## src/rtl/fp_norm_pkg.sv

```systemverilog
// fp_norm_pkg: shared encodings for the normalise/round pipeline.
// Rounding modes, flag bit positions and the exponent bias helper.
package fp_norm_pkg;

   localparam logic [1:0] RND_RNE = 2'd0;
   localparam logic [1:0] RND_RTZ = 2'd1;
   localparam logic [1:0] RND_RUP = 2'd2;
   localparam logic [1:0] RND_RDN = 2'd3;

   localparam int FLG_OVF  = 3;
   localparam int FLG_UF   = 2;
   localparam int FLG_NX   = 1;
   localparam int FLG_ZERO = 0;

   function automatic int fp_bias(input int exp_w);
      return (1 << (exp_w - 1)) - 1;
   endfunction

endpackage

```

## src/rtl/fp_lzc.sv

```systemverilog
// fp_lzc: leading-zero counter, counted from the MSB.
// An all-zero input yields W.
module fp_lzc #(
   parameter  int W     = 48,
   localparam int CNT_W = $clog2(W + 1)
) (
   input  logic [W-1:0]     a_i,
   output logic [CNT_W-1:0] cnt_o
);

   // highest set bit wins because later iterations overwrite
   always_comb begin
      cnt_o = CNT_W'(W);
      for (int i = 0; i < W; i++) begin
         if (a_i[i]) cnt_o = CNT_W'(W - 1 - i);
      end
   end

endmodule

```

## src/rtl/fp_norm_round_pipe.sv

```systemverilog
// fp_norm_round_pipe: 3-stage normalise / round / pack pipeline.
// Stages stall together when the output is held by downstream.
module fp_norm_round_pipe
   import fp_norm_pkg::*;
#(
   parameter int EXP_W = 8,
   parameter int MAN_W = 23,
   parameter int SIG_W = 48,
   parameter int EIN_W = EXP_W + 2
) (
   input  logic                     clk,
   input  logic                     rst,
   input  logic                     in_valid,
   output logic                     in_ready,
   input  logic                     in_sign,
   input  logic [EIN_W-1:0]         in_exp,
   input  logic [SIG_W-1:0]         in_sig,
   input  logic [1:0]               in_rnd,
   output logic                     out_valid,
   input  logic                     out_ready,
   output logic [EXP_W+MAN_W:0]     out_result,
   output logic [3:0]               out_flags
);

   localparam int LZ_W  = $clog2(SIG_W + 1);
   localparam int E_W   = EIN_W + 1;
   localparam int RES_W = 1 + EXP_W + MAN_W;
   localparam int GRD   = SIG_W - 2 - MAN_W;
   localparam logic signed [E_W-1:0] E_OVF =
      E_W'(2 * fp_bias(EXP_W) + 1);
   localparam logic [SIG_W-2:0] STK_M =
      {(SIG_W-1){1'b1}} >> (SIG_W - GRD);

   logic adv;

   logic v1_q, v2_q, v3_q;

   logic                s1_sign_q, s1_zero_q;
   logic [1:0]          s1_rnd_q;
   logic [E_W-1:0]      s1_e_q;
   logic [SIG_W-2:0]    s1_frac_q;

   logic                s2_sign_q, s2_zero_q, s2_nx_q;
   logic [1:0]          s2_rnd_q;
   logic signed [E_W-1:0] s2_e_q;
   logic [MAN_W-1:0]    s2_man_q;

   logic [RES_W-1:0]    res_q;
   logic [3:0]          flg_q;

   logic [LZ_W-1:0]     lzc;
   logic [SIG_W-1:0]    shl;
   logic [E_W-1:0]      s1_e_d;
   logic                s1_zero_d;

   logic [MAN_W-1:0]    man;
   logic                g, r, st, nx, inc;
   logic [MAN_W:0]      man_sum;
   logic [MAN_W-1:0]    s2_man_d;
   logic [E_W-1:0]      s2_e_d;

   logic                to_inf;
   logic [RES_W-1:0]    res_d;
   logic [3:0]          flg_d;

   assign adv        = ~(v3_q & ~out_ready);
   assign in_ready   = adv;
   assign out_valid  = v3_q;
   assign out_result = res_q;
   assign out_flags  = flg_q;

   fp_lzc #(.W(SIG_W)) u_lzc (
      .a_i   (in_sig),
      .cnt_o (lzc)
   );

   // S1 next state: shift leading 1 to the top, rebase exponent
   always_comb begin
      shl       = in_sig << lzc;
      s1_zero_d = ~shl[SIG_W-1];
      s1_e_d    = {in_exp[EIN_W-1], in_exp} + E_W'(1) - E_W'(lzc);
   end

   // S2 next state: pick mantissa/g/r/s and apply rounding increment
   always_comb begin
      man  = s1_frac_q[SIG_W-2 -: MAN_W];
      g    = s1_frac_q[GRD];
      r    = s1_frac_q[GRD-1];
      st   = |(s1_frac_q & STK_M);
      nx   = g | r | st;
      inc  = 1'b0;
      unique case (s1_rnd_q)
         RND_RNE: inc = g & (r | st | man[0]);
         RND_RTZ: inc = 1'b0;
         RND_RUP: inc = nx & ~s1_sign_q;
         RND_RDN: inc = nx & s1_sign_q;
      endcase
      man_sum  = {1'b0, man} + {{MAN_W{1'b0}}, inc};
      s2_man_d = man_sum[MAN_W-1:0];
      s2_e_d   = s1_e_q + E_W'(man_sum[MAN_W]);
   end

   // S3 next state: zero, overflow, underflow or normal packing
   always_comb begin
      to_inf = (s2_rnd_q == RND_RNE)
             | ((s2_rnd_q == RND_RUP) & ~s2_sign_q)
             | ((s2_rnd_q == RND_RDN) & s2_sign_q);
      res_d  = {s2_sign_q, s2_e_q[EXP_W-1:0], s2_man_q};
      flg_d  = '0;
      flg_d[FLG_NX] = s2_nx_q;
      if (s2_zero_q) begin
         res_d = {s2_sign_q, {(RES_W-1){1'b0}}};
         flg_d = '0;
         flg_d[FLG_ZERO] = 1'b1;
      end else if (s2_e_q >= E_OVF) begin
         res_d = to_inf
               ? {s2_sign_q, {EXP_W{1'b1}}, {MAN_W{1'b0}}}
               : {s2_sign_q, {(EXP_W-1){1'b1}}, 1'b0,
                  {MAN_W{1'b1}}};
         flg_d[FLG_OVF] = 1'b1;
         flg_d[FLG_NX]  = 1'b1;
      end else if (s2_e_q[E_W-1] | (s2_e_q == '0)) begin
         res_d = {s2_sign_q, {(RES_W-1){1'b0}}};
         flg_d[FLG_UF]   = 1'b1;
         flg_d[FLG_NX]   = 1'b1;
         flg_d[FLG_ZERO] = 1'b1;
      end
   end

   // stage valid bits; bubbles move whenever the output is not held
   always_ff @(posedge clk or posedge rst) begin
      if (rst) begin
         v1_q <= 1'b0;
         v2_q <= 1'b0;
         v3_q <= 1'b0;
      end else if (adv) begin
         v1_q <= in_valid;
         v2_q <= v1_q;
         v3_q <= v2_q;
      end
   end

   // S1 register: normalised fraction and exponent
   always_ff @(posedge clk or posedge rst) begin
      if (rst) begin
         s1_sign_q <= 1'b0;
         s1_zero_q <= 1'b0;
         s1_rnd_q  <= '0;
         s1_e_q    <= '0;
         s1_frac_q <= '0;
      end else if (adv) begin
         s1_sign_q <= in_sign;
         s1_zero_q <= s1_zero_d;
         s1_rnd_q  <= in_rnd;
         s1_e_q    <= s1_e_d;
         s1_frac_q <= shl[SIG_W-2:0];
      end
   end

   // S2 register: rounded mantissa and adjusted exponent
   always_ff @(posedge clk or posedge rst) begin
      if (rst) begin
         s2_sign_q <= 1'b0;
         s2_zero_q <= 1'b0;
         s2_nx_q   <= 1'b0;
         s2_rnd_q  <= '0;
         s2_e_q    <= '0;
         s2_man_q  <= '0;
      end else if (adv) begin
         s2_sign_q <= s1_sign_q;
         s2_zero_q <= s1_zero_q;
         s2_nx_q   <= nx;
         s2_rnd_q  <= s1_rnd_q;
         s2_e_q    <= s2_e_d;
         s2_man_q  <= s2_man_d;
      end
   end

   // S3 register: packed result and flags held while stalled
   always_ff @(posedge clk or posedge rst) begin
      if (rst) begin
         res_q <= '0;
         flg_q <= '0;
      end else if (adv) begin
         res_q <= res_d;
         flg_q <= flg_d;
      end
   end

endmodule
```

## config.mk

```make
export PLATFORM = asap7
export DESIGN_NAME = fp_norm_round_pipe
export DESIGN_NICKNAME = d
export VERILOG_FILES = /design/src/rtl/fp_norm_pkg.sv /design/src/rtl/fp_lzc.sv /design/src/rtl/fp_norm_round_pipe.sv
export SDC_FILE = /design/constraint.sdc
export NUM_CORES = 1
export LEC_CHECK = 0
export ABC_CLOCK_PERIOD_IN_PS = 1520
export BUFFER_PORTS_ARGS = -buffer_cell BUFx2_ASAP7_75t_R
export CAP_MARGIN = 20
export CORE_AREA = 1 1 26.2 26.4
export CORNER = BC
export CTS_BUF_LIST = BUFx16f_ASAP7_75t_R
export DETAILED_ROUTE_END_ITERATION = 8
export DIE_AREA = 0 0 27.2 27.4
export SETUP_SLACK_MARGIN = 5.0
export SLEW_MARGIN = 20
export SYNTH_ARGS = -nofsm -noshare
export SYNTH_HDL_FRONTEND = slang
export SYNTH_SLANG_ARGS = --single-unit
export TNS_END_PERCENT = 20
```

## constraint.sdc

```tcl
# times in ps, capacitances in fF
create_clock -name clk -period 1520 [get_ports clk]
set_clock_uncertainty 10 [all_clocks]
set_input_delay 76 -clock clk [delete_from_list [all_inputs] [get_ports clk]]
set_output_delay 76 -clock clk [all_outputs]
set_load 0.5 [all_outputs]
```

==> results of run 1 <==
[how the worst max path moves through the flow]
stage | from | end | slack [ps]
floorplan | s1_sign_q | s2_e_q[10] | 961
global placement | in_sig[5] | s1_e_q[9] | 843
detailed placement | in_sig[5] | s1_e_q[9] | 839
CTS | in_sig[5] | s1_e_q[9] | 885
global route | in_sig[4] | s1_e_q[9] | 857
finish | in_sig[5] | s1_e_q[9] | 875
[through the flow]
step / area [µm²] / worst slack (ps) / utilization / power [mW]
6_report: 180 / 875 / 0.285 / 0.669
5_1_grt: 180 / 857 / 0.285 / 0.693
4_1_cts: 179 / 885 / 0.283 / 0.671
3_5_place_dp: 172 / 839 / 0.272 / 0.495
3_3_place_gp: 171 / 843 / 0.271 / 0.493
2_1_floorplan: 163 / 961 / - / 0.443
[Yosys cell counts (19+ instances only)]
cell,n
OA21x2,55
NOR2x1,76
INVx1,106
NAND2x1,26
OA211x2,68
DFFASRHQNx1,140
OR3x1,77
AO32x1,33
XNOR2x2,19
OAI21x1,53
OR2x2,38
AND2x2,59
AND3x1,60
AO21x1,214
BUFx2,93
[cell families after synthesis]
family	Yosys count
flops	140
compound gates	489
simple gates	384
other cells	1
buf+inv	199
xor+xnor	36
fa+ha+maj	2
[power breakdown]
| part | switching (mW) | internal [mW] |
|---|---|---|
| clock network | 0.0681 | 0.108 |
| logic | 0.124 | 0.133 |
| registers | 0.0418 | 0.195 |
[cell type report]
cell class / count / area share
inverters: 106 / 0.0261
flip-flops and latches: 140 / 0.295
clock inverters: 15 / 0.00907
tie cells: 140 / 0.0340
multi-input cells: 911 / 0.515
well taps: 233 / 0.0377
repair buffers: 113 / 0.0531
clock buffers: 17 / 0.0303
[layer usage]
metal	track usage	vias to the layer above
M2	0.157	6999
M3	0.109	758
M7	0	-
M5	0.0121	0
M1	-	4719
M6	0	0
M4	0.0153	55
[registers in the layout, indices dropped and copies added, names as in the netlist]
| register | cells |
|---|---|
| s2_e_q | 11 |
| s2_man_q | 23 |
| s1_zero_q | 1 |
| v1_q | 1 |
| out_valid | 1 |
| s1_e_q | 11 |
| out_flags | 4 |
| s2_nx_q | 1 |
| s2_rnd_q | 2 |
| s1_frac_q | 47 |
| s2_sign_q | 1 |
| out_result | 32 |
| s1_sign_q | 1 |
| v2_q | 1 |
| s2_zero_q | 1 |
| s1_rnd_q | 2 |
[cells in the final DEF, fill, tap and decap left out, types with 4 or more instances in the layout]
master / count
NOR2x1: 75
AOI21x1: 14
AND3x1: 60
OA211x2: 68
OR5x1: 9
BUFx3: 4
OR2x2: 38
INVx1: 105
OAI22x1: 10
BUFx2: 102
BUFx16f: 20
AO32x1: 33
AO21x1: 214
INVx3: 5
NAND2x1: 26
AND2x2: 59
AO22x1: 9
DFFASRHQNx1: 140
OR3x4: 4
TIEHIx1: 140
AO221x1: 16
OR3x2: 4
BUFx10: 4
XNOR2x2: 19
OR3x1: 77
XOR2x2: 16
INVx2: 4
AND4x1: 10
OR4x1: 14
OA33x2: 6
OA21x2: 55
OAI21x1: 53
AO222x2: 4
[critical path, stage by stage]
cell     delay, ps
BUFx2           16
NOR2x1          14
OAI21x1         10
AO21x1          15
AO21x1          14
AO21x1          15
AO21x1          15
AO21x1          15
AO21x1          18
AO21x1          69
NAND2x1        109
XNOR2x2         40
AND2x2          17
FAx1            28
NOR2x1          18
OR2x2           21
AO32x1          22
AND2x2          16
OA21x2          22
AND3x1          15
OA21x2          16
AO21x1          17
XNOR2x2         21
AO21x1          13
==> summary.txt, run 1 <==
Logic synthesis
  • Mapped Area: 157 µm²
  • Syn avg cell area: 0.126 µm²
  • Top cell type's share of synthesized area: 0.338
  • Synth area leaders: DFFASRHQNx1 (34%), AO21x1 (12%), OA211x2 (5.0%)
  • Simple-gate share of the synthesized area: 0.221
  • Yosys Warn Count: 1
  • Sequential area share after synthesis: 0.338
  • Ys async rst share: 1.00
  • Post-synthesis xor/xnor area fraction: 0.0368
  • Area leader, netlist: DFFASRHQNx1
  • Synth Instances: 1251
  • Compound-cell area share of the yosys netlist: 0.329
  • Adder-cell share of the synthesized area: 0.00260
  • Primary FF master, synth: DFFASRHQNx1
  • Yosys cell types: 38
  • Largest family of logic cells by synthesized area: compound AO/OA/AOI/OAI gates
  • Yosys reg bits: 140

GRT
  • GRT Resource Usage Total: 0.0598
  • Gr ovfl total: 0
  • Vias in the first global route: 10900
  • Pin count of the biggest net entering global routing: 72
  • Global-route wire length before repair: 5860 µm

Die
  • I/O Pins: 103
  • Core region area: 632 µm²
  • Starting Density: 0.249
  • Die height: 27.4 µm
  • Die Footprint: 745 µm²
  • Row count: 93
  • Die X: 27.2 µm

Place
  • Placed Instances: 1639
  • DP HPWL: around 2900 µm
  • IO Port Bufs: a little over 100
  • GP Congestion: 0.578

Finish
  • Fillers: 2864
  • Area Growth Syn to Fin: 14.5%
  • Area occupied by multi-input gates: 92.7 µm²
  • Register Area: 53.1 µm²
  • Nets: 1496
  • Share of layout cells above drive strength 1: 0.297
  • Final Non-Filler Cells: 1675
  • Antenna cell count: 0

Routing
  • M4 WL: ~370 µm
  • Post-DRT Antenna Nets: 0
  • Top sig layer: M5
  • Routed WL: 3790 µm
  • Remaining DRCs: 0
  • DR pass1 iterations: 4
  • Routed length on M3: 1720 µm
  • WL M2: 1620 µm
  • Routed length per instance: 2.26 µm
  • Via density: roughly 7.5
  • Via count: 12500
  • First DRT Iteration DRCs: 399

Clock tree
  • Hold-fix buffers at CTS: 0
  • Clock latency on the worst-skew pair: 52 ps
  • Clock Tree Buf Depth: 2
  • Post-CTS sizing: 0
  • Number of CTS-inserted buffers: 17
  • CTS tree: built
  • Root Buffer: BUFx16f
  • H-Tree Depth: 4
  • Clk pin slew, worst setup/hold paths: 9 ps
  • Clk sinks: between 100 and 150
  • Setup bufs post-CTS: 0

Setup path
  • CP endpoint kind: flop
  • Worst setup SP type: input pin
  • RR Endpoint: s2_e_q[10]
  • Critical Path AT: 664 ps
  • Worst R2R Setup Slack: 925 ps
  • Critical path type: in2reg
  • Reg2Reg Depth: 15
  • Required time worst endpoint: 1539 ps
  • Crit-path max FO: 33
  • R2r startpoint: s1_sign_q

Timing
  • RSZ-0062 raised after global routing: no
  • Slew headroom: 0.298
  • Final hold vios: 0
  • Final number of setup-violating endpoints: 0
  • Tcrit/Tclk final: 0.425
  • Hold Slack: roughly 27 ps
  • Crit path time final: 645 ps
  • Worst Max-Slew Pin Slew: 225 ps
  • FMAX: 1550 MHz
  • Slew Limit Fails: 0
  • Final TNS setup: 0 ps

Power and ir drop
  • LEAKAGE: 93.1 nW
  • Power Density: roughly 3700 nW/µm²
  • Maximum VDD drop: about 0.0012 V

Worst hold path
  • Hold wc startpoint: v2_q
  • HP Class: reg2reg
  • WHS Path Cells: 1
  • Worst Hold Endpoint: out_valid

Job
  • # Max-Cap Violations: 0

Outcome
  • Status: complete, no violations
No activity file was read; power rests on OpenSTA's default activity.
==> run 2: changes to the inputs <==
- ABC_CLOCK_PERIOD_IN_PS: 1520 -> 570
- clock period: 1520 -> 570 ps (I/O delays scaled with it)
==> summary.txt, run 2 (same netlist as run 1, synthesis figures left out) <==
Outcome
  • Status: complete, no violations

Setup path
  • Critical path type: reg2reg
  • CP max-delay cell: DFFASRHQNx1
  • RR Endpoint: s2_e_q[10]
  • Worst setup SP type: flop
  • Critical Path AT: 575 ps (-89 ps)
  • Cell Chain, Critical Path: XOR2x1 > AND2x2 > OR5x1 > OR5x1 > OR5x1 > OR5x1 > OR5x1 > OR3x2 > OR5x1 > OR3x2 > OR3x2 > OR3x2 > OR4x2 > XOR2x2 > AO21x1
  • Crit-path max cell delay: 52 ps (-57 ps)
  • Crit-path max FO: 4 (-88%)
  • CP endpoint kind: flop
  • Required time worst endpoint: 594 ps (-945 ps)
  • Cell mode on critical path: OR5x1
  • Worst R2R Setup Slack: 19 ps (-906 ps)
  • Reg2Reg Depth: 15 (unchanged)
  • R2r startpoint: s1_sign_q

Routing
  • Routed length on M3: 1740 µm (+1.5%)
  • WL M2: 1670 µm (+3.0%)
  • Via count: 12500 (+0.096%)
  • Via density: 7.40 (-1.1%)
  • DR pass1 iterations: 4 (unchanged)
  • First DRT Iteration DRCs: 473 (+19%)
  • Routed length per instance: 2.24 µm (-1.0%)
  • Post-DRT Antenna Nets: 0 (unchanged)
  • Routed WL: 3790 µm (+0.21%)
  • M4 WL: 306 µm (-17%)
  • Remaining DRCs: 0 (unchanged)

Worst hold path
  • HP Class: in2reg
  • Worst Hold Endpoint: s1_e_q[10]
  • Hold wc startpoint: in_exp[8]
  • WHS Path Cells: 4 (+3)

Clock tree
  • Number of CTS-inserted buffers: 17 (unchanged)
  • Clk sinks: 140 (unchanged)
  • CTS tree: built
  • Root Buffer: BUFx16f
  • H-Tree Depth: 4 (unchanged)
  • Setup bufs post-CTS: 0 (unchanged)
  • Post-CTS sizing: 0 (unchanged)
  • Clk pin slew, worst setup/hold paths: 9 ps (about the same)
  • Clock latency on the worst-skew pair: 55 ps (+2 ps)
  • Clock Tree Buf Depth: 2 (unchanged)

Die
  • Row count: 93 (unchanged)
  • Core region area: 632 µm² (unchanged)
  • I/O Pins: 103 (unchanged)
  • Die Footprint: 745 µm² (unchanged)
  • Die X: 27.2 µm (unchanged)
  • Starting Density: 0.249 (unchanged)
  • Die height: 27.4 µm (unchanged)

Timing
  • Crit path time final: 551 ps
  • Final hold vios: 0 (unchanged)
  • Slew headroom: 0.342 (+0.0440)
  • RSZ-0062 raised after global routing: no
  • Final number of setup-violating endpoints: 0 (unchanged)
  • Slew Limit Fails: 0 (unchanged)
  • Worst Max-Slew Pin Slew: 211 ps (-14.1 ps)
  • Final TNS setup: 0 ps (unchanged)
  • Tcrit/Tclk final: 0.967
  • FMAX: 1810 MHz

Finish
  • Antenna cell count: 0 (unchanged)
  • Max FFs per register: 47 (unchanged)
  • Most common cell after layout, fill and taps aside: AO21x1
  • Share of layout cells above drive strength 1: 0.307 (+0.0101)
  • Most frequent cells in the layout: AO21x1 (214), DFFASRHQNx1 (140), TIEHIx1 (140), BUFx2 (116), INVx1 (105)
  • Nets: 1518 (+1.5%)
  • Area Growth Syn to Fin: 15.1%
  • Most flops, register: s1_frac_q

Power and ir drop
  • Final Power: 1.78 mW (+170%)
  • Maximum VDD drop: 0.00388 V (+210%)
  • LEAKAGE: 93.3 nW (+0.19%)
  • Power Density: 9870 nW/µm² (+170%)

Job
  • # Max-Cap Violations: 0 (unchanged)

GRT
  • Gr ovfl total: 0 (unchanged)
  • Vias in the first global route: 10900 (+0.78%)
  • GRT Resource Usage Total: 0.0596 (-0.000167)
  • Pin count of the biggest net entering global routing: 67 (-6.9%)
  • Global-route wire length before repair: 5850 µm (-0.15%)

Place
  • IO Port Bufs: 102 (unchanged)
  • DP HPWL: 2910 µm (+1.1%)
  • GP Congestion: 0.572 (-1.0%)
## run 2: cell types whose count changed in the layout (fill, tap and decap cells not counted), sizes merged
| cell | change |
|---|---|
| BUF | +22 |
| CKINVDC | -1 |
## run 2: layer usage
metal / track usage / up-vias / share of wire
M1: - / 4761 / -
M2: 0.160 / 7027 / 0.44
M3: 0.108 / 701 / 0.46
M4: 0.0114 / 54 / 0.081
M5: 0.0131 / 0 / 0.021
M6: 0 / 0 / 0
M7: 0 / - / 0
## run 2: repair_timing
item                                    in CTS  in global routing
hold buffers                                13                  1
endpoints found under the hold margin       58                  1
endpoints found under the setup margin       0                  1
## run 2: worst max-delay path: cells and delay by family (launching register included)
kind | cells | cell delay [ps]
compound gates | 1 | 13
simple gates | 12 | 415
xor+xnor | 2 | 48
flops | 1 | 52
## run 2: worst max-delay path by stage
| stage | startpoint | to | slack [ps] | depth (start not counted) |
|---|---|---|---|---|
| after floorplan | s1_sign_q | s2_e_q[10] | 11 | 15 |
| after global placement | s1_sign_q | s2_e_q[10] | 17 | 15 |
| after detailed placement | s1_sign_q | s2_e_q[10] | 14 | 15 |
| after CTS | s1_sign_q | s2_e_q[10] | 12 | 15 |
| after global routing | s1_sign_q | s2_e_q[10] | 5 | 15 |
| final | s1_sign_q | s2_e_q[10] | 19 | 15 |
## run 2: report_power, final
| part | internal (mW) | leakage [nW] | switching, mW | total (mW) |
|---|---|---|---|---|
| clock network | 0.288 | 6.43 | 0.181 | 0.469 |
| logic | 0.353 | 70.6 | 0.333 | 0.687 |
| registers | 0.519 | 16.3 | 0.110 | 0.629 |
| total | 1.16 | 93.3 | 0.624 | 1.78 |
## run 2: metrics by stage
step | cell area [µm²] | setup slack [ps] | hold slack [ps] | utilization | std cells
floorplan | 163 | 11.0 | 21.4 | - | 1390
global placement | 172 | 17.2 | 27.2 | 0.273 | 1649
detailed placement | 173 | 13.8 | 23.7 | 0.274 | 1651
CTS | 181 | 11.7 | 0.332 | 0.286 | 1695
global route | 181 | 5.36 | 2.96 | 0.286 | 1696
finish | 181 | 18.8 | 2.53 | 0.286 | 1696
## run 2: area by class of cell
cell class / count / area [µm²]
Tap cell: 233 / 6.79
Timing Repair Buffer: 135 / 10.6
Inverter: 106 / 4.69
Clock buffer: 17 / 5.45
Tie cell: 140 / 6.12
Sequential cell: 140 / 53.1
Fill cell: 2868 / 451
Clock inverter: 14 / 1.41
Multi-Input combinational cell: 911 / 92.7
==> run 3: changes to the inputs <==
- PLACE_DENSITY_LB_ADDON: unset -> 0.12
==> summary.txt, run 3 (same netlist as run 1, synthesis figures left out) <==
Die
  • Starting Density: 0.249 (unchanged)
  • Die height: 27.4 µm (unchanged)
  • Core region area: 632 µm² (unchanged)
  • I/O Pins: 103 (unchanged)
  • Die Footprint: 745 µm² (unchanged)
  • Row count: 93 (unchanged)
  • Die X: 27.2 µm (unchanged)

Finish
  • Area occupied by multi-input gates: 92.7 µm² (unchanged)
  • Most common cell after layout, fill and taps aside: AO21x1
  • Share of layout cells above drive strength 1: 0.308 (+0.00121)
  • Register Area: 53.1 µm² (unchanged)
  • Nets: 1521 (+0.20%)
  • Most flops, register: s1_frac_q
  • Area Growth Syn to Fin: 15.0% (about the same)
  • Fillers: 3051 (+6.4%)
  • Max FFs per register: 47 (unchanged)
  • Antenna cell count: 0 (unchanged)
  • Most frequent cells in the layout: AO21x1 (214), DFFASRHQNx1 (140), TIEHIx1 (140), BUFx2 (115), INVx1 (106)

GRT
  • Gr ovfl total: 0 (unchanged)
  • Global-route wire length before repair: 6490 µm (+11%)
  • GRT Resource Usage Total: 0.0678 (+0.00814)
  • Pin count of the biggest net entering global routing: 74 (+10%)
  • Vias in the first global route: 11300 (+3.5%)

Power and ir drop
  • Int Power: 1.16 mW (-0.29%)
  • Clock power frac: 0.257 (-0.006)
  • Switching share of power: 0.349 (-0.00108)
  • Sequential share of power: 0.355 (+0.002)
  • LEAKAGE: 93.5 nW (+0.25%)
  • Maximum VDD drop: 0.00346 V (-11%)
  • Sw power: 0.619 mW (-0.76%)
  • Power Density: 9830 nW/µm² (-0.42%)
  • Power share of the combinational group: 0.388 (+0.003)
  • Final Power: 1.78 mW (-0.46%)

Routing
  • Routed WL: 4250 µm (+12%)
  • Routed length on M3: 2060 µm (+18%)
  • M4 WL: 164 µm (-46%)
  • Post-DRT Antenna Nets: 0 (unchanged)
  • Via count: 12400 (-0.84%)
  • WL M2: 1940 µm (+17%)
  • Routed length per instance: 2.50 µm (+12%)
  • Remaining DRCs: 0 (unchanged)
  • First DRT Iteration DRCs: 419 (-11%)
  • Via density: 7.32 (-1.1%)
  • DR pass1 iterations: 4 (unchanged)

Clock tree
  • Clk sinks: 140 (unchanged)
  • Setup bufs post-CTS: 0 (unchanged)
  • Clock latency on the worst-skew pair: 52 ps (-2 ps)
  • Clock Tree Buf Depth: 2 (unchanged)
  • Clk pin slew, worst setup/hold paths: 10 ps (about the same)
  • CTS tree: built
  • Hold-fix buffers at CTS: 7 (-6)
  • Number of CTS-inserted buffers: 17 (unchanged)
  • H-Tree Depth: 4 (unchanged)
  • Post-CTS sizing: 0 (unchanged)
  • Root Buffer: BUFx16f

Setup path
  • Worst setup SP type: flop
  • RR Endpoint: s2_e_q[10]
  • Required time worst endpoint: 593 ps (about the same)
  • Reg2Reg Depth: 15 (unchanged)
  • Critical Path AT: 576 ps (about the same)
  • Crit-path max FO: 4 (unchanged)
  • CP endpoint kind: flop
  • Worst R2R Setup Slack: 17 ps (-2 ps)
  • Critical path type: reg2reg
  • CP endpoint: s2_e_q[10]
  • R2r startpoint: s1_sign_q
  • Critical Path Start: s1_sign_q

Place
  • GP Congestion: 0.552 (-3.6%)
  • IO Port Bufs: 102 (unchanged)
  • DP HPWL: 3190 µm (+9.7%)

Timing
  • Slew headroom: 0.306 (-0.0361)
  • Final hold vios: 0 (unchanged)
  • RSZ-0062 raised after global routing: no
  • Crit path time final: 553 ps (+1.82 ps)
  • Final number of setup-violating endpoints: 0 (unchanged)
  • FMAX: 1810 MHz (-0.33%)
  • Tcrit/Tclk final: 0.970 (+0.00318)
  • Final TNS setup: 0 ps (unchanged)
  • Worst Max-Slew Pin Slew: 222 ps (+11.6 ps)
  • Slew Limit Fails: 0 (unchanged)

Worst hold path
  • HP Class: in2reg

Job
  • # Max-Cap Violations: 0 (unchanged)

Outcome
  • Status: complete, no violations
[run 3: changes by cell type in the layout (fill, tap and decap cells not counted), moves of 2 or more]
cell   change
BUFx3      +3
INVx5      -3
INVx3      +2
INVx2      +4
INVx4      -2
[run 3: how the worst min path moves through the flow]
stage          cells past startpoint           from       endpoint
3_5_place_dp                       1           v2_q      out_valid
5_1_grt                            4      in_exp[8]     s1_e_q[10]
2_1_floorplan                      1      in_rnd[0]    s1_rnd_q[0]
3_3_place_gp                       1  s1_frac_q[11]  s1_frac_q[11]
6_report                           4      in_exp[8]     s1_e_q[10]
4_1_cts                            3      in_rnd[0]    s1_rnd_q[0]
[run 3: area by class of cell]
cell class              instances  share of cell area
multi-input cells             911               0.513
tie cells                     140              0.0339
well taps                     233              0.0376
clock inverters                15             0.00556
clock buffers                  17              0.0302
inverters                     106              0.0260
repair buffers                138              0.0604
flip-flops and latches        140               0.294
[run 3: per-stage QoR]
stage / std cells / area, µm² / utilization / setup slack, ps / hold slack (ps)
after floorplan: 1390 / 163 / - / 11.0 / 21.4
after global placement: 1653 / 173 / 0.273 / 21.5 / 27.6
after detailed placement: 1653 / 173 / 0.273 / 17.6 / 26.8
after CTS: 1692 / 180 / 0.284 / 17.9 / 0.649
after global routing: 1700 / 181 / 0.286 / 7.11 / 2.26
final: 1700 / 181 / 0.286 / 17.0 / 2.25
[run 3: metal layers]
metal | up-vias | global-route usage | part of all wire
M7 | - | 0 | 0
M6 | 0 | 0 | 0
M5 | 0 | 0.0134 | 0.018
M4 | 60 | 0.0105 | 0.039
M3 | 391 | 0.133 | 0.49
M2 | 7219 | 0.172 | 0.46
M1 | 4768 | - | -
[run 3: worst max-delay path: stages (launching register included)]
cell and delay (ps):
DFFASRHQNx1 52, XOR2x1 22, AND2x2 16, OR5x1 40, OR5x1 37, OR5x1 37
OR5x1 44, OR5x1 39, OR3x2 30, OR5x1 40, OR3x2 32, OR3x2 31
OR3x2 31, OR4x2 35, XOR2x2 26, AO21x1 13
[run 3: power groups by stage]
stage | registers (mW) | logic [mW] | clock network, mW
after global placement | 0.638 | 0.691 | 0
after global routing | 0.640 | 0.733 | 0.477
after CTS | 0.633 | 0.694 | 0.464
after detailed placement | 0.638 | 0.692 | 0
final | 0.630 | 0.690 | 0.457
after floorplan | 0.623 | 0.558 | 0
